This design was run with a modified .lib file in place of the original IHP SG13G2 PDK's. Gate delays, capacitances and power were changed (see the excerpt below), so these are not the results of the original IHP SG13G2. The PDK's .lef, .gds and wire RC files are unchanged.

==> config.mk <==
export PLATFORM = ihp-sg13g2
export DESIGN_NAME = serial_subtractor_4_bit
export DESIGN_NICKNAME = d
export VERILOG_FILES = /design/src/rtl/serial_subtractor_4_bit.sv
export SDC_FILE = /design/constraint.sdc
export NUM_CORES = 1
export LEC_CHECK = 0
export BUFFER_PORTS_ARGS = -buffer_cell sg13g2_buf_2
export CORE_UTILIZATION = 30
export DETAILED_ROUTE_END_ITERATION = 8
export LIB_FILES = /design/modified/sg13g2_stdcell_typ_1p20V_25C.lib
export PLACE_DENSITY_LB_ADDON = 0.12
export SLEW_MARGIN = 20
export SYNTH_ARGS = -nofsm -noshare
export SYNTH_HDL_FRONTEND = slang
export SYNTH_SLANG_ARGS = --single-unit
==> constraint.sdc <==
create_clock -name clk -period 0.86 [get_ports clk]
set_input_delay 0.172 -clock clk [delete_from_list [all_inputs] [get_ports clk]]
set_output_delay 0.172 -clock clk [all_outputs]
set_load 0.01 [all_outputs]
==> src/rtl/serial_subtractor_4_bit.sv <==
// Bit-serial unsigned subtractor: Diff = A - B computed LSB first, one bit per
// clock through a single borrow flop, with a start/busy/done handshake.
module serial_subtractor_4_bit #(
    parameter int WIDTH = 4
) (
    input  logic             clk,
    input  logic             reset,
    input  logic             start,
    input  logic [WIDTH-1:0] A,
    input  logic [WIDTH-1:0] B,
    output logic             busy,
    output logic             done,
    output logic [WIDTH-1:0] Diff,
    output logic             Bout
);
    localparam int CW = $clog2(WIDTH);
    localparam logic [CW-1:0] LAST_CNT = CW'(WIDTH - 1);

    typedef enum logic [1:0] {
        IDLE,
        SHIFT,
        DONE
    } state_t;

    state_t           state_q, state_d;
    logic [WIDTH-1:0] a_sr_q, a_sr_d;
    logic [WIDTH-1:0] b_sr_q, b_sr_d;
    logic [WIDTH-1:0] d_sr_q, d_sr_d;
    logic [WIDTH-1:0] diff_q, diff_d;
    logic             br_q, br_d;
    logic             bout_q, bout_d;
    logic [CW-1:0]    cnt_q, cnt_d;

    logic a_bit, b_bit, d_bit, br_next;

    // One full-subtractor cell, reused for every bit position.
    assign a_bit   = a_sr_q[0];
    assign b_bit   = b_sr_q[0];
    assign d_bit   = a_bit ^ b_bit ^ br_q;
    assign br_next = (~a_bit & b_bit) | (~(a_bit ^ b_bit) & br_q);

    always_comb begin
        state_d = state_q;
        a_sr_d  = a_sr_q;
        b_sr_d  = b_sr_q;
        d_sr_d  = d_sr_q;
        diff_d  = diff_q;
        br_d    = br_q;
        bout_d  = bout_q;
        cnt_d   = cnt_q;

        case (state_q)
            IDLE, DONE: begin
                if (start) begin
                    a_sr_d  = A;
                    b_sr_d  = B;
                    d_sr_d  = '0;
                    br_d    = 1'b0;
                    cnt_d   = '0;
                    state_d = SHIFT;
                end else begin
                    state_d = IDLE;
                end
            end
            SHIFT: begin
                a_sr_d = {1'b0, a_sr_q[WIDTH-1:1]};
                b_sr_d = {1'b0, b_sr_q[WIDTH-1:1]};
                d_sr_d = {d_bit, d_sr_q[WIDTH-1:1]};
                br_d   = br_next;
                cnt_d  = cnt_q + CW'(1);
                if (cnt_q == LAST_CNT) begin
                    // Publish on the edge entering DONE so outputs hold until the next result.
                    diff_d  = {d_bit, d_sr_q[WIDTH-1:1]};
                    bout_d  = br_next;
                    state_d = DONE;
                end
            end
            default: state_d = IDLE;
        endcase
    end

    always_ff @(posedge clk) begin
        if (reset) begin
            state_q <= IDLE;
            a_sr_q  <= '0;
            b_sr_q  <= '0;
            d_sr_q  <= '0;
            diff_q  <= '0;
            br_q    <= 1'b0;
            bout_q  <= 1'b0;
            cnt_q   <= '0;
        end else begin
            state_q <= state_d;
            a_sr_q  <= a_sr_d;
            b_sr_q  <= b_sr_d;
            d_sr_q  <= d_sr_d;
            diff_q  <= diff_d;
            br_q    <= br_d;
            bout_q  <= bout_d;
            cnt_q   <= cnt_d;
        end
    end

    assign busy = (state_q == SHIFT);
    assign done = (state_q == DONE);
    assign Diff = diff_q;
    assign Bout = bout_q;

endmodule
==> ihp-sg13g2_excerpts/config.mk <==
# Excerpt of ihp-sg13g2/config.mk
# The design's config.mk overrides what is set with ?=.
export DONT_USE_CELLS += \
sg13g2_lgcp_1 \
sg13g2_sighold \
sg13g2_slgcp_1 \
sg13g2_dfrbp_2
export IO_PLACER_V ?= Metal2
export IO_PLACER_H ?= Metal3
export CORE_MARGIN ?= 17.5
export PLACE_DENSITY ?= 0.65
export MIN_ROUTING_LAYER    ?= Metal2
export MAX_ROUTING_LAYER    ?= Metal5
==> ihp-sg13g2_excerpts/tech.lef <==
# Excerpt of ihp-sg13g2/lef/sg13g2_tech.lef
LAYER Metal2
  TYPE ROUTING ;
  DIRECTION VERTICAL ;
  PITCH 0.48 ;
  WIDTH 0.20 ;
END Metal2
LAYER Metal3
  TYPE ROUTING ;
  DIRECTION HORIZONTAL ;
  PITCH 0.42 ;
  WIDTH 0.20 ;
END Metal3
LAYER Metal4
  TYPE ROUTING ;
  DIRECTION VERTICAL ;
  PITCH 0.48 ;
  WIDTH 0.20 ;
END Metal4
LAYER Metal5
  TYPE ROUTING ;
  DIRECTION HORIZONTAL ;
  PITCH 0.42 ;
  WIDTH 0.20 ;
END Metal5
# Excerpt of ihp-sg13g2/lef/sg13g2_stdcell.lef
SITE CoreSite
  CLASS CORE ;
  SIZE 0.48 BY 3.78 ;
END CoreSite
==> ihp-sg13g2_excerpts/setRC.tcl <==
# Excerpt of ihp-sg13g2/setRC.tcl
# Resistance in kohm and capacitance in pF, per um of wire. Final timing uses extracted values instead.
set_layer_rc -layer Metal2 -resistance 2.53519E-03 -capacitance 1.69121E-04
set_layer_rc -layer Metal3 -resistance 1.54329E-03 -capacitance 1.82832E-04
set_layer_rc -layer Metal4 -resistance 6.31424E-04 -capacitance 1.66454E-04
set_layer_rc -layer Metal5 -resistance 6.84051E-04 -capacitance 8.57431E-05
set_wire_rc -signal -resistance 2.07259E-03 -capacitance 1.73072E-04
set_wire_rc -clock -resistance 2.48603E-03 -capacitance 1.44812E-04
==> ihp-sg13g2_excerpts/modified/cells.lib <==
/* Modified .lib (not the original IHP SG13G2 values) */
/* Excerpt of the modified library that the flow read. Cells: for some kinds of gate, the type with
   the most total area after synthesis of run 1. Some cells of the worst setup path after synthesis
   of run 1 are included. Delay tables are given for some arcs of that path, cut to the rows and
   columns near its slews and loads. Further tables are examples, with their first few index points
   only. Other cells, attributes and tables are omitted. */
/* /design/modified/sg13g2_stdcell_typ_1p20V_25C.lib (modified) */
library (sg13g2_stdcell_typ_1p20V_25C) {
  delay_model : table_lookup;
  capacitive_load_unit (1,pf);
  leakage_power_unit : "1pW";
  time_unit : "1ns";
  voltage_unit : "1V";
  nom_voltage : 1.2;
  power_lut_template (POWER_7x7ds1) {
    variable_1 : input_transition_time;
    variable_2 : total_output_net_capacitance;
  }
  lu_table_template (TIMING_DELAY_7x7ds1) {
    variable_1 : input_net_transition;
    variable_2 : total_output_net_capacitance;
  }
  power_lut_template (passive_POWER_7x1ds1) {
    variable_1 : input_transition_time;
  }
  cell (sg13g2_a21oi_1) {
    area : 9.072;
    cell_leakage_power : 93.8711;
    pin (Y) {
      direction : "output";
      function : "!((A1*A2)+B1)";
    }
    pin (A1) {
      direction : "input";
      capacitance : 0.00247141;
      rise_capacitance : 0.00244845;
      fall_capacitance : 0.00249437;
    }
    pin (A2) {
      direction : "input";
      capacitance : 0.00250058;
      rise_capacitance : 0.00253857;
      fall_capacitance : 0.00246259;
    }
    pin (B1) {
      direction : "input";
      capacitance : 0.0023602;
      rise_capacitance : 0.00241802;
      fall_capacitance : 0.00230239;
    }
  }
  cell (sg13g2_a21oi_2) {
    area : 14.5152;
    pin (Y) {
      direction : "output";
      function : "!((A1*A2)+B1)";
      timing () {
        related_pin : "A2";
        timing_sense : negative_unate;
        timing_type : combinational;
        cell_fall (TIMING_DELAY_7x7ds1) {
          index_1 ("0.0186, 0.0966");
          index_2 ("0.001, 0.0468, 0.078");
          values ( \
            "0.0500919, 0.169648, 0.24854", \
            "0.0845016, 0.215634, 0.295152" \
          );
        }
      }
    }
    pin (A1) {
      direction : "input";
      capacitance : 0.00476669;
      rise_capacitance : 0.00472165;
      fall_capacitance : 0.00481173;
    }
    pin (A2) {
      direction : "input";
      capacitance : 0.00498583;
      rise_capacitance : 0.00506052;
      fall_capacitance : 0.00491114;
    }
    pin (B1) {
      direction : "input";
      capacitance : 0.00462489;
      rise_capacitance : 0.00474095;
      fall_capacitance : 0.00450882;
    }
  }
  cell (sg13g2_and2_1) {
    area : 9.072;
    cell_leakage_power : 115.592;
    pin (X) {
      direction : "output";
      function : "(A*B)";
      timing () {
        related_pin : "A";
        timing_sense : positive_unate;
        timing_type : combinational;
        cell_rise (TIMING_DELAY_7x7ds1) {
          index_1 ("0.0186, 0.0966");
          index_2 ("0.001, 0.0234");
          values ( \
            "0.0556899, 0.113469", \
            "0.0827292, 0.141326" \
          );
        }
      }
    }
    pin (A) {
      direction : "input";
      capacitance : 0.00246628;
      rise_capacitance : 0.00246804;
      fall_capacitance : 0.00246452;
    }
    pin (B) {
      direction : "input";
      capacitance : 0.00246004;
      rise_capacitance : 0.00251181;
      fall_capacitance : 0.00240826;
    }
  }
  cell (sg13g2_buf_2) {
    area : 9.072;
    cell_leakage_power : 134.343;
    pin (X) {
      direction : "output";
      function : "A";
      timing () {
        related_pin : "A";
        timing_sense : positive_unate;
        timing_type : combinational;
        cell_fall (TIMING_DELAY_7x7ds1) {
          index_1 ("0.0186, 0.0966");
          index_2 ("0.001, 0.0468");
          values ( \
            "0.0390705, 0.0784435", \
            "0.0622904, 0.102495" \
          );
        }
      }
    }
    pin (A) {
      direction : "input";
      capacitance : 0.0031693;
      rise_capacitance : 0.00322223;
      fall_capacitance : 0.00311638;
    }
  }
  cell (sg13g2_dfrbpq_1) {
    area : 48.9888;
    cell_leakage_power : 530.937;
    pin (Q) {
      direction : "output";
      function : "IQ";
      timing () {
        related_pin : "CLK";
        timing_sense : non_unate;
        timing_type : rising_edge;
        cell_fall (TIMING_DELAY_7x7ds1) {
          index_1 ("0.0186, 0.0966");
          index_2 ("0.001, 0.0234, 0.039");
          values ( \
            "0.141942, 0.192389, 0.224233", \
            "0.176542, 0.227105, 0.259075" \
          );
        }
      }
    }
    pin (CLK) {
      direction : "input";
      capacitance : 0.00312974;
      rise_capacitance : 0.00335537;
      fall_capacitance : 0.0028665;
      internal_power () {
        rise_power (passive_POWER_7x1ds1) {
          index_1 ("0.0186, 0.0966");
          values ( \
            "0.0079537, 0.00767556" \
          );
        }
      }
    }
    pin (D) {
      direction : "input";
      capacitance : 0.00160417;
      rise_capacitance : 0.00159277;
      fall_capacitance : 0.00161558;
    }
    pin (RESET_B) {
      direction : "input";
      capacitance : 0.00574793;
      rise_capacitance : 0.00575915;
      fall_capacitance : 0.00573857;
    }
    ff (IQ,IQN) {
      clear : "RESET_B'";
      clocked_on : "CLK";
      next_state : "D";
    }
  }
  cell (sg13g2_inv_8) {
    area : 18.144;
    cell_leakage_power : 458.461;
    pin (Y) {
      direction : "output";
      function : "!(A)";
      timing () {
        related_pin : "A";
        timing_sense : negative_unate;
        timing_type : combinational;
        cell_rise (TIMING_DELAY_7x7ds1) {
          index_1 ("0.0186, 0.0966");
          index_2 ("0.001, 0.1872");
          values ( \
            "0.0117588, 0.0609321", \
            "0.0216357, 0.0914508" \
          );
        }
      }
    }
    pin (A) {
      direction : "input";
      capacitance : 0.0267163;
      rise_capacitance : 0.027194;
      fall_capacitance : 0.0262387;
    }
  }
  cell (sg13g2_mux2_1) {
    area : 18.144;
    cell_leakage_power : 128.096;
    pin (X) {
      direction : "output";
      function : "(!S*A0)+(S*A1)";
      timing () {
        related_pin : "A0";
        timing_sense : positive_unate;
        timing_type : combinational;
        cell_rise (TIMING_DELAY_7x7ds1) {
          index_1 ("0.0186, 0.0966");
          index_2 ("0.001, 0.0234, 0.039");
          values ( \
            "0.0598771, 0.1134, 0.147043", \
            "0.0867929, 0.140568, 0.174284" \
          );
        }
      }
      internal_power () {
        related_pin : "S";
        rise_power (POWER_7x7ds1) {
          index_1 ("0.0186, 0.0966");
          index_2 ("0.001, 0.0234, 0.039");
          values ( \
            "0.0105291, 0.0109705, 0.0110024", \
            "0.0104231, 0.0108422, 0.01091" \
          );
        }
      }
    }
    pin (A0) {
      direction : "input";
      capacitance : 0.00225225;
      rise_capacitance : 0.00228664;
      fall_capacitance : 0.00221784;
    }
    pin (A1) {
      direction : "input";
      capacitance : 0.00233653;
      rise_capacitance : 0.00237079;
      fall_capacitance : 0.00230228;
    }
    pin (S) {
      direction : "input";
      capacitance : 0.00409075;
      rise_capacitance : 0.00412824;
      fall_capacitance : 0.00405326;
    }
  }
  cell (sg13g2_nand2_1) {
    area : 7.2576;
    cell_leakage_power : 74.746;
    pin (Y) {
      direction : "output";
      function : "!(A*B)";
      timing () {
        related_pin : "B";
        timing_sense : negative_unate;
        timing_type : combinational;
        cell_rise (TIMING_DELAY_7x7ds1) {
          index_1 ("0.0186, 0.0966");
          index_2 ("0.001, 0.0234");
          values ( \
            "0.0325693, 0.110992", \
            "0.064251, 0.164172" \
          );
        }
      }
    }
    pin (A) {
      direction : "input";
      capacitance : 0.0026262;
      rise_capacitance : 0.00266415;
      fall_capacitance : 0.00258824;
    }
    pin (B) {
      direction : "input";
      capacitance : 0.00271009;
      rise_capacitance : 0.00281739;
      fall_capacitance : 0.00260278;
    }
  }
  cell (sg13g2_nand2b_2) {
    area : 14.5152;
    pin (Y) {
      direction : "output";
      function : "!(!A_N*B)";
      timing () {
        related_pin : "A_N";
        timing_sense : positive_unate;
        timing_type : combinational;
        cell_fall (TIMING_DELAY_7x7ds1) {
          index_1 ("0.0186, 0.0966");
          index_2 ("0.001, 0.0468");
          values ( \
            "0.103583, 0.231527", \
            "0.150536, 0.278756" \
          );
        }
      }
    }
    pin (A_N) {
      direction : "input";
      capacitance : 0.00200171;
      rise_capacitance : 0.0020312;
      fall_capacitance : 0.00197222;
    }
    pin (B) {
      direction : "input";
      capacitance : 0.00511025;
      rise_capacitance : 0.00519463;
      fall_capacitance : 0.00502588;
    }
  }
  cell (sg13g2_nor2_1) {
    area : 7.2576;
    cell_leakage_power : 81.265;
    pin (Y) {
      direction : "output";
      function : "!(A+B)";
      timing () {
        related_pin : "A";
        timing_sense : negative_unate;
        timing_type : combinational;
        cell_rise (TIMING_DELAY_7x7ds1) {
          index_1 ("0.0186, 0.0966");
          index_2 ("0.001, 0.0234, 0.039");
          values ( \
            "0.0369142, 0.152167, 0.231172", \
            "0.0577373, 0.179555, 0.258826" \
          );
        }
      }
      internal_power () {
        related_pin : "B";
        rise_power (POWER_7x7ds1) {
          index_1 ("0.0186, 0.0966, 0.174");
          index_2 ("0.001, 0.0234, 0.039");
          values ( \
            "0.0019538, 0.00231924, 0.00232143", \
            "0.00188083, 0.00209769, 0.00212875", \
            "0.00201561, 0.00207834, 0.00209499" \
          );
        }
      }
    }
    pin (A) {
      direction : "input";
      capacitance : 0.00288865;
      rise_capacitance : 0.00286157;
      fall_capacitance : 0.00291572;
    }
    pin (B) {
      direction : "input";
      capacitance : 0.00277311;
      rise_capacitance : 0.00284313;
      fall_capacitance : 0.00270307;
    }
  }
  cell (sg13g2_o21ai_1) {
    area : 9.072;
    cell_leakage_power : 89.9144;
    pin (Y) {
      direction : "output";
      function : "!((A1+A2)*B1)";
      timing () {
        related_pin : "A1";
        timing_sense : negative_unate;
        timing_type : combinational;
        cell_rise (TIMING_DELAY_7x7ds1) {
          index_1 ("0.0186, 0.0966, 0.174");
          index_2 ("0.001, 0.0234, 0.039");
          values ( \
            "0.0735256, 0.24599, 0.364082", \
            "0.104883, 0.281635, 0.400039", \
            "0.125272, 0.312142, 0.430979" \
          );
        }
      }
    }
    pin (A1) {
      direction : "input";
      capacitance : 0.00286582;
      rise_capacitance : 0.00294455;
      fall_capacitance : 0.00278708;
    }
    pin (A2) {
      direction : "input";
      capacitance : 0.00283951;
      rise_capacitance : 0.00299841;
      fall_capacitance : 0.00268061;
    }
    pin (B1) {
      direction : "input";
      capacitance : 0.00272819;
      rise_capacitance : 0.00280468;
      fall_capacitance : 0.00265169;
    }
  }
  cell (sg13g2_or2_1) {
    area : 9.072;
    cell_leakage_power : 85.0223;
    pin (X) {
      direction : "output";
      function : "(A+B)";
      timing () {
        related_pin : "A";
        timing_sense : positive_unate;
        timing_type : combinational;
        cell_fall (TIMING_DELAY_7x7ds1) {
          index_1 ("0.0186, 0.0966");
          index_2 ("0.001, 0.0234");
          values ( \
            "0.111274, 0.188851", \
            "0.146506, 0.22507" \
          );
        }
      }
    }
    pin (A) {
      direction : "input";
      capacitance : 0.00212313;
      rise_capacitance : 0.002115;
      fall_capacitance : 0.00213124;
    }
    pin (B) {
      direction : "input";
      capacitance : 0.00197552;
      rise_capacitance : 0.00202011;
      fall_capacitance : 0.00193093;
    }
  }
  cell (sg13g2_tiehi) {
    area : 7.2576;
    cell_leakage_power : 66.1954;
    pin (L_HI) {
      direction : "output";
      function : "1";
    }
  }
  cell (sg13g2_xnor2_1) {
    area : 14.5152;
    cell_leakage_power : 190.872;
    pin (Y) {
      direction : "output";
      function : "!(A^B)";
      timing () {
        related_pin : "A";
        timing_sense : non_unate;
        timing_type : combinational;
        cell_rise (TIMING_DELAY_7x7ds1) {
          index_1 ("0.0186, 0.0966");
          index_2 ("0.001, 0.0234");
          values ( \
            "0.0380773, 0.13049", \
            "0.0573565, 0.153008" \
          );
        }
      }
    }
    pin (A) {
      direction : "input";
      capacitance : 0.00517205;
      rise_capacitance : 0.00520258;
      fall_capacitance : 0.00514151;
    }
    pin (B) {
      direction : "input";
      capacitance : 0.00468125;
      rise_capacitance : 0.00470084;
      fall_capacitance : 0.00466165;
    }
  }
}
# results with the modified .lib
Cells and area after synthesis of run 1, for the excerpt's cell types:

Instances and area
* dfrbpq_1: count 21, area of all instances 1028.8 µm²
* nor2_1: count 24, area of all instances 174.2 µm²
* mux2_1: count 6, area of all instances 108.9 µm²
* nand2_1: count 11, area of all instances 79.8 µm²
* a21oi_1: count 6, area of all instances 54.4 µm²
* a21oi_2: count 3, area of all instances 43.5 µm²
* xnor2_1: count 2, area of all instances 29.0 µm²
* buf_2: count 3, area of all instances 27.2 µm²
* o21ai_1: count 3, area of all instances 27.2 µm²
* inv_8: count 1, area of all instances 18.1 µm²
* nand2b_2: count 1, area of all instances 14.5 µm²
* and2_1: count 1, area of all instances 9.1 µm²
* or2_1: count 1, area of all instances 9.1 µm²
* tiehi: count 1, area of all instances 7.3 µm²
* other types (11): count 24, area of all instances 248.4 µm²
* all cells: count 108, area of all instances 1879.5 µm²

Cell delays on the worst setup path before layout of run 1:

OpenSTA, ideal clock, no wires.

* path type: register to register
* launch clock arrival: 0.0000 ns

Arc by arc
* dfrbpq_1: timing arc CLK->Q, transitions rise->fall, input transition 0.0000 ns, fanout 4, load 0.0089 pF, arc delay 0.1515 ns
* nand2b_2: timing arc A_N->Y, transitions fall->fall, input transition 0.0342 ns, fanout 2, load 0.0123 pF, arc delay 0.1446 ns
* or2_1: timing arc A->X, transitions fall->fall, input transition 0.0742 ns, fanout 1, load 0.0031 pF, arc delay 0.1438 ns
* buf_2: timing arc A->X, transitions fall->fall, input transition 0.0354 ns, fanout 6, load 0.0160 pF, arc delay 0.0571 ns
* nand2_1: timing arc B->Y, transitions fall->rise, input transition 0.0243 ns, fanout 1, load 0.0051 pF, arc delay 0.0494 ns
* a21oi_2: timing arc A2->Y, transitions rise->fall, input transition 0.0437 ns, fanout 1, load 0.0016 pF, arc delay 0.0628 ns

* arrival: 0.6091 ns
* required time: 0.7449 ns
* slack: 0.1358 ns

# results with the modified .lib
==> results of run 1 <==
what timing repair did:
action,in CTS,in global routing
hold buffers,0,0
gates resized for setup,1,6
endpoints found under the hold margin,0,0
setup buffers,0,1
pin swaps,0,1
endpoints found under the setup margin,1,7
metal layers:
metal,vias up,part of all wire [%]
Metal3,2,44
Metal5,-,0
Metal1,453,-
Metal2,326,56
Metal4,0,0.39
synth_stat cells, types with 3 or more instances:
master,count
a21oi_2,3
nor3_1,7
a21oi_1,6
mux2_1,6
a22oi_1,5
nand2_1,11
nor2_1,24
buf_2,3
dfrbpq_1,21
o21ai_1,3
worst reg2reg max path, stage delays in order (launching register included):
cell	delay, ns
dfrbpq_2	0.17
nand2b_2	0.15
or2_2	0.22
nand2_1	0.08
a21oi_2	0.07
metrics by stage:
step	util (%)	worst slack [ns]
floorplan	-	0.136
global placement	36.7	0.0292
detailed placement	36.7	0.0307
CTS	38.3	0.0154
global route	38.9	0.00112
finish	38.9	0.0474
sequential cells by signal, summed over array words and instances, names as in the netlist:
name and count:
br_q 1, d_sr_q 3, Bout 1, a_sr_q 4
cnt_q 2, Diff 4, b_sr_q 4, state_q 2
power by group through the flow:
stage | registers, mW | clock network [mW] | logic (mW)
CTS | 1.02 | 0.430 | 0.172
global placement | 1.03 | 0 | 0.170
finish | 1.02 | 0.412 | 0.177
global route | 1.02 | 0.471 | 0.200
detailed placement | 1.03 | 0 | 0.170
floorplan | 1.02 | 0 | 0.131
worst max-delay path by stage:
| stage | end | slack, ns | cells after the start |
|---|---|---|---|
| finish | Diff[1] | 0.05 | 4 |
| global route | Diff[1] | 0.001 | 4 |
| CTS | busy | 0.02 | 5 |
| detailed placement | Diff[0] | 0.03 | 4 |
| global placement | Diff[0] | 0.03 | 4 |
| floorplan | Diff[0] | 0.14 | 5 |
logic make-up after synthesis:
group / share of synthesized area [%]
AND/OR/NAND/NOR: 23.3
flip-flops: 54.7
AO/OA/AOI/OAI: 9.55
buffers and inverters: 4.73
multiplexers: 5.79
XOR/XNOR: 1.54
other: 0.386
final cells by class:
cell class	instances	share of cell area [%]
Sequential cell	21	44.6
Multi-Input combinational cell	78	32.7
Timing Repair Buffer	27	11.2
Tie cell	21	6.59
Clock buffer	5	3.14
Inverter	2	1.02
Clock inverter	3	0.706
==> results_dict.tcl, run 1 <==
set metrics [dict create \
    status "finished, final reports clean" \
    antenna_cells 0 \
    leakage_nw 257 \
    cp_cell_sequence "nand2b_2 > or2_2 > nand2_1 > a21oi_2" \
    top_usage_layer "Metal2" \
    max-slew-margin-rel_pct 96.0 \
    p_int_mw 1.24 \
    cap_violations 0 \
    finalHoldViolCount 0 \
    hold_path_end "cnt_q[0]" \
    cts_root_buf "buf_4" \
    final_common_cell "nor2_1" \
    cp-end-kind "register" \
    crit_arrival_ns 0.82 \
    grtUsagemetal3_pct 5.98 \
    dr.pass1.iters 3 \
    period_needed_ns 0.813 \
    port_buffers 17 \
    layout_common_cells "nor2_1, tiehi, dfrbpq_1" \
    grt_max_degree 9 \
    setup_violations 0 \
    fillers 405 \
    critPathMaxFanout 6 \
    wl_per_cell_um 19.6 \
    slowest_delay_ns 0.22 \
    drv_fanout 0 \
    wl_metal2_um 1710 \
    start_util_pct 31.6 \
    holdPathStages 2 \
    grt_first_pass_wirelength_um 4950 \
    cp-startpoint "state_q[1]" \
    power_frac_seq_pct 63.4 \
    use_metal4_pct 0 \
    hold_path.class "in2reg" \
    critPathRequiredTime_ns 0.87 \
    clk_path_buf_depth 2 \
    synth.top_cells.by_area "dfrbpq_1, nor2_1, mux2_1" \
    fp.dieW_um 114 \
    syn_area_sq_um 1880 \
    core_area_sq_um 5950 \
    synth_warnings 1 \
    wl_um 3080 \
    fin_crit_sh_pct 94.5 \
    postPlaceCellArea_sq_um 2190 \
    grt_pass1_vias 846 \
    r2r_start "state_q[1]" \
    fin_skew_ns 0.00187 \
    dp_cells 148 \
    layout.nets 167 \
    p_sw_share_pct 22.8 \
    whs_ns 0.179 \
    wl_metal4_um 12 \
    hold_path_startpoint "reset" \
    die_area_sq_um 13000 \
    drc 0 \
    use_metal2_pct 8.74 \
    rsz0062_at_grt "false" \
    final_cell_area_sq_um 2310 \
    synth_seq_area_share_pct 54.7 \
    vias 781 \
    multi_input_area_sq_um 757 \
    power_switching_mw 0.367 \
    clockPowerShare_pct 25.6 \
    drt_iter0_drc 20 \
    path_class "reg2reg" \
    ys_types 25 \
    clkTransAtPathRegs_ns 0.03 \
    critPathLaunchType "register" \
    cts.sinks 21 \
    dpl.hpwl_um 2380 \
    vias_per_cell 4.97 \
    die_y_um 114 \
    antenna_found_initial 0 \
    grt_overflow 0 \
    worst_pin_slew_ns 0.101 \
    setup_tns_ns 0 \
    crit_buf_inv 0 \
    synth_area_per_cell_sq_um 17.4 \
    ys.flop_type "dfrbpq_1" \
    clk_latency_ns 0.12 \
    io_pins 18 \
    drive_gt1_share_pct 22.3 \
    reg2reg_depth 4 \
    grt_usage_pct 3.60 \
    yosys.area.top_type "dfrbpq_1" \
    fin_cells 157 \
    synth_top_area_share_pct 54.7 \
    h-tree-depth 2 \
    power_density_nw_per_um2 695 \
    cpLargestDelayFamily "simple AND/OR/NAND/NOR gates" \
    metal3_wirelength_um 1350 \
    ant_nets 0 \
    fmax_mhz 1230 \
    syn_inst 108 \
    reg2reg_slack_ns 0.05 \
    cts_buffers 5 \
    area_delta_synth_final_pct 23.1 \
    drv_slew 0 \
    combPwrFrac_pct 11.0 \
    seq_area_sq_um 1030 \
    ir_worst_vdd_mv 2.78 \
    synth_seq_cells 21 \
    fp-row-count 20 \
    finalPower_mw 1.61 \
    nWellTaps 0 \
    crit_slowest_cell "or2_2" \
    r2r-end "Diff[1]" \
    cts_tree "built" \
    routabilityCongestion 0.468 \
]
(Power assumes the default switching activity.)
==> inputs of run 2 (changes only) <==
--- a/config.mk
+++ b/config.mk
@@ -5,6 +5,7 @@
 export SDC_FILE = /design/constraint.sdc
 export NUM_CORES = 1
 export LEC_CHECK = 0
+export ABC_AREA = 1
 export BUFFER_PORTS_ARGS = -buffer_cell sg13g2_buf_2
 export CORE_UTILIZATION = 30
 export DETAILED_ROUTE_END_ITERATION = 8
# results with the modified .lib
==> results_dict.tcl, run 2 <==
set metrics [dict create \
    ant_nets 0 \
    path_class "reg2out" \
    cts_buffers 5 \
    period_needed_ns 0.764 \
    vias_per_cell 4.65 \
    slowest_delay_ns 0.19 \
    status "finished, final reports clean" \
    cpLargestDelayFamily "flip-flops" \
    critPathMaxFanout 6 \
    crit_slowest_cell "dfrbpq_1" \
    synth.top_cells.by_area "dfrbpq_1, nor2_1, nand2_1" \
    drt_iter0_drc 63 \
    hold_path_end "d_sr_q[3]" \
    cap_violations 0 \
    setup_ws_ns 0.0959 \
    crit_buf_inv 3 \
    drive_gt1_share_pct 19.2 \
    synth_warnings 1 \
    start_util_pct 31.3 \
    r2r-end "Diff[3]" \
    r2r_start "state_q[0]" \
    cts_tree "built" \
    fmax_mhz 1310 \
    worst_pin_slew_ns 0.161 \
    drv_slew 0 \
    grt_pass1_vias 861 \
    ys.flop_type "dfrbpq_1" \
    finalHoldViolCount 0 \
    die_y_um 114 \
    place_ws_ns 0.0947 \
    fp.dieW_um 114 \
    clkTransAtPathRegs_ns 0.03 \
    power_density_nw_per_um2 700 \
    dr.pass1.iters 3 \
    critPathLaunchType "register" \
    synth_area_per_cell_sq_um 15.4 \
    synth_most_common_cell "nor2_1" \
    final_common_cell "nor2_1" \
    rsz0062_at_grt "false" \
    area_delta_synth_final_pct 21.7 \
    ys_top_cells_by_count "nor2_1, dfrbpq_1, nand2_1, inv_1" \
    dpl.hpwl_um 2310 \
    ctsResizeCount 0 \
    syn_inst 120 \
    antenna_found_initial 0 \
    nWellTaps 0 \
    synth_seq_area_share_pct 55.6 \
    wl_um 3000 \
    cp_cell_sequence "inv_2 > nor2_2 > buf_1 > buf_2" \
    fin_crit_sh_pct 88.9 \
    die_area_sq_um 12900 \
    drc 0 \
    io_pins 18 \
    antenna_cells 0 \
    yosys.area.top_type "dfrbpq_1" \
    hold_path.class "in2reg" \
    holdPathStages 2 \
    ys_types 19 \
    syn_area_sq_um 1850 \
    vias 777 \
    core_area_sq_um 5910 \
    grt_usage_pct 3.66 \
    setup_tns_ns 0 \
    cp-end-kind "primary output" \
    crit_arrival_ns 0.59 \
    critPathRequiredTime_ns 0.69 \
    fin_skew_ns 0.00127 \
    fp-row-count 20 \
    drv_fanout 0 \
    port_buffers 17 \
    routabilityCongestion 0.474 \
    cts_setup_buffers 0 \
    reg2reg_depth 7 \
    layout.nets 177 \
    cts.sinks 21 \
    cts_hold_buf 0 \
    grt_first_pass_wirelength_um 4970 \
    cts_root_buf "buf_4" \
    h-tree-depth 2 \
    hold_path_startpoint "reset" \
    max-slew-margin-rel_pct 93.6 \
    synth_seq_cells 21 \
    clk_path_buf_depth 2 \
    leakage_nw 260 \
    grt_overflow 0 \
    synth_top_area_share_pct 55.6 \
    clk_latency_ns 0.12 \
    layout_common_cells "nor2_1, dfrbpq_1, tiehi" \
    ir_worst_vdd_mv 3.28 \
    reg2reg_slack_ns 0.11 \
    wl_per_cell_um 18.0 \
    grt_max_degree 9 \
    setup_violations 0 \
]
## run 2: cell types whose count changed after synthesis, sizes merged, moves of 3 or more
cell   before  now
inv         2   13
nor2b       2    9
mux2        6    0
nor2       26   32
nor4        0    6
a22oi       5    0
buf         6    3
nand2      11   14
## run 2: cell type report
| cell class | instances | area, sq um |
|---|---|---|
| Fill cell | 404 | 3660 |
| Sequential cell | 21 | 1030 |
| Multi-Input combinational cell | 82 | 708 |
| Timing Repair Buffer | 22 | 191 |
| Tie cell | 21 | 152 |
| Inverter | 13 | 83.5 |
| Clock buffer | 5 | 72.6 |
| Clock inverter | 3 | 16.3 |
## run 2: cell families (layout without fill, tap and decap cells)
logic type / Yosys count / after routing / synth area share (%)
DFF: 21 / 21 / 55.6
AOI/OAI and AO/OA: 10 / 10 / 4.90
xor gates and xnor gates: 2 / 2 / 1.57
other: 1 / 21 / 0.392
buffers and inverters: 16 / 43 / 5.78
and+or+nand+nor: 70 / 70 / 31.8
## run 2: stage by stage
step / total power [mW] / std cells / util (%) / hold slack [ns] / instance area [sq um]
CTS: 1.60 / 167 / 38.1 / 0.198 / 2250
global route: 1.67 / 167 / 38.1 / 0.201 / 2250
finish: 1.58 / 167 / 38.1 / 0.199 / 2250
detailed placement: 1.18 / 159 / 36.6 / 0.269 / 2160
floorplan: 1.13 / 140 / - / 0.241 / 2000
global placement: 1.18 / 159 / 36.6 / 0.257 / 2160
## run 2: worst max path at each step
stage               startpoint         to  slack, ns  cells after the start
detailed placement       start  a_sr_q[3]       0.09                      6
CTS                 state_q[0]       busy       0.08                      4
floorplan           state_q[0]       Bout       0.19                      7
global placement    state_q[0]    Diff[3]       0.10                      6
global route        state_q[0]    Diff[1]       0.04                      6
finish              state_q[0]       busy        0.1                      4
## run 2: layer usage
metal   vias up  GRT usage, %  routed length, um
Metal4        0             0                 13
Metal1      467             -                  -
Metal2      304          8.66               1630
Metal5        -             0                  0
Metal3        6          6.25               1350
## run 2: power by group
group / total, mW / switching, mW / internal (mW)
sequential: 1.02 / 0.0189 / 0.998
clock: 0.406 / 0.244 / 0.161
combinational: 0.154 / 0.100 / 0.0539
## run 2: worst register-to-register path: stages, from the launching register on
cell and delay [ns]:
dfrbpq_1 0.19, inv_2 0.03, nor2_2 0.09, nand2_2 0.16
inv_4 0.05, nor2_2 0.03, nor2_2 0.04, and2_1 0.06
==> inputs of run 3 (changes only) <==
--- a/config.mk
+++ b/config.mk
@@ -5,8 +5,10 @@
 export SDC_FILE = /design/constraint.sdc
 export NUM_CORES = 1
 export LEC_CHECK = 0
-export ABC_AREA = 1
+export ABC_AREA = 0
 export BUFFER_PORTS_ARGS = -buffer_cell sg13g2_buf_2
+export CELL_PAD_IN_SITES_DETAIL_PLACEMENT = 1
+export CELL_PAD_IN_SITES_GLOBAL_PLACEMENT = 1
 export CORE_UTILIZATION = 30
 export DETAILED_ROUTE_END_ITERATION = 8
 export LIB_FILES = /design/modified/sg13g2_stdcell_typ_1p20V_25C.lib
# results with the modified .lib
==> results_dict.tcl, run 3 (synthesized netlist as in run 1, its figures left out) <==
set metrics [dict create \
    h-tree-depth 2 \
    final_cell_area_sq_um 2320 \
    ir_worst_vdd_mv 4.78 \
    layout_common_cells "nor2_1, dfrbpq_1, tiehi" \
    finalPower_mw 1.61 \
    fin_util_pct 38.9 \
    critPathLaunchType "register" \
    fp-row-count 20 \
    drive_gt1_share_pct 21.9 \
    whs_ns 0.176 \
    power_density_nw_per_um2 694 \
    finalHoldViolCount 0 \
    dpl.hpwl_um 2490 \
    grt_usage_pct 3.83 \
    drt_iter0_drc 9 \
    wl_um 3280 \
    antenna_cells 0 \
    critPathMaxFanout 6 \
    fp.dieW_um 114 \
    reg2reg_depth 4 \
    p_sw_share_pct 23.3 \
    period_needed_ns 0.781 \
    r2r_start "state_q[1]" \
    dp_cells 148 \
    area_delta_synth_final_pct 23.3 \
    dr.pass1.iters 3 \
    io_pins 18 \
    holdPathStages 2 \
    ant_nets 0 \
    power_frac_seq_pct 63.3 \
    setup_tns_ns 0 \
    power_switching_mw 0.374 \
    drv_slew 0 \
    vias_per_cell 4.94 \
    die_area_sq_um 13000 \
    wl_per_cell_um 20.5 \
    r2r-end "Diff[1]" \
    hold_path.class "in2reg" \
    clkTransAtPathRegs_ns 0.03 \
    fin_cells 160 \
    cap_violations 0 \
    nWellTaps 0 \
    crit_arrival_ns 0.79 \
    die_y_um 114 \
    drc 0 \
    final_common_cell "nor2_1" \
    fmax_mhz 1280 \
    drv_fanout 0 \
    hold_path_startpoint "reset" \
    cp-end-kind "register" \
    setup_violations 0 \
    grt_max_degree 9 \
    cts_buffers 5 \
    routabilityCongestion 0.449 \
    cts_tree "built" \
    p_int_mw 1.23 \
    grt_first_pass_wirelength_um 5310 \
    setup_ws_ns 0.0793 \
    fin_skew_ns 0.00183 \
    max-slew-margin-rel_pct 95.3 \
    grt_overflow 0 \
    status "finished, final reports clean" \
    critPathRequiredTime_ns 0.87 \
    cp-startpoint "state_q[1]" \
    cts_hold_buf 0 \
    clockPowerShare_pct 25.9 \
    clk_latency_ns 0.12 \
    clk_path_buf_depth 2 \
    worst_pin_slew_ns 0.119 \
    cts_root_buf "buf_4" \
    leakage_nw 247 \
    core_area_sq_um 5950 \
    start_util_pct 31.6 \
    vias 791 \
    layout.nets 170 \
    fin_crit_sh_pct 90.8 \
    hold_path_end "a_sr_q[3]" \
    path_class "reg2reg" \
    antenna_found_initial 0 \
    combPwrFrac_pct 10.9 \
    rsz0062_at_grt "true" \
    reg2reg_slack_ns 0.08 \
    place_ws_ns 0.0410 \
    cts.sinks 21 \
    port_buffers 17 \
    grt_pass1_vias 879 \
    postPlaceCellArea_sq_um 2180 \
]
run 3: how the worst max path moves through the flow:
stage / end / cells past startpoint
final: Diff[1] / 4
after global routing: cnt_q[1] / 6
after CTS: cnt_q[1] / 6
after detailed placement: cnt_q[1] / 6
after global placement: cnt_q[0] / 7
after floorplan: Diff[0] / 5
run 3: layout make-up:
cell class | instances | area [sq um]
inverter | 2 | 23.6
sequential | 21 | 1030
tie | 21 | 152
timing repair buffer | 30 | 258
multi-input combinational | 78 | 766
clock inverter | 3 | 16.3
clock buffer | 5 | 72.6
fill | 439 | 3630
run 3: critical path, cell delays in order (launching register included):
cell and delay [ns]:
dfrbpq_1 0.17, nand2b_2 0.14, or2_2 0.21, nand2_1 0.08, a21oi_2 0.07
run 3: what timing repair did:
| action | 4_1_cts | 5_1_grt |
|---|---|---|
| resized for setup | 0 | 4 |
| endpoints found under the setup margin | 0 | 10 |
| hold endpoints to repair | 0 | 0 |
| setup buffers | 0 | 4 |
run 3: routing by layer:
| layer | routed length, um | up-vias | track usage [%] | part of all wire (%) |
|---|---|---|---|---|
| Metal3 | 1400 | 0 | 5.84 | 43 |
| Metal2 | 1880 | 331 | 9.96 | 57 |
| Metal1 | - | 460 | - | - |
| Metal4 | 0 | 0 | 0 | 0 |
| Metal5 | 0 | - | 0 | 0 |
run 3: power by group through the flow:
| stage | Sequential [mW] | Combinational [mW] | Clock (mW) |
|---|---|---|---|
| after floorplan | 1.02 | 0.131 | 0 |
| after global placement | 1.02 | 0.170 | 0 |
| after detailed placement | 1.03 | 0.170 | 0 |
| after CTS | 1.02 | 0.172 | 0.443 |
| after global routing | 1.02 | 0.203 | 0.479 |
| final | 1.02 | 0.175 | 0.416 |
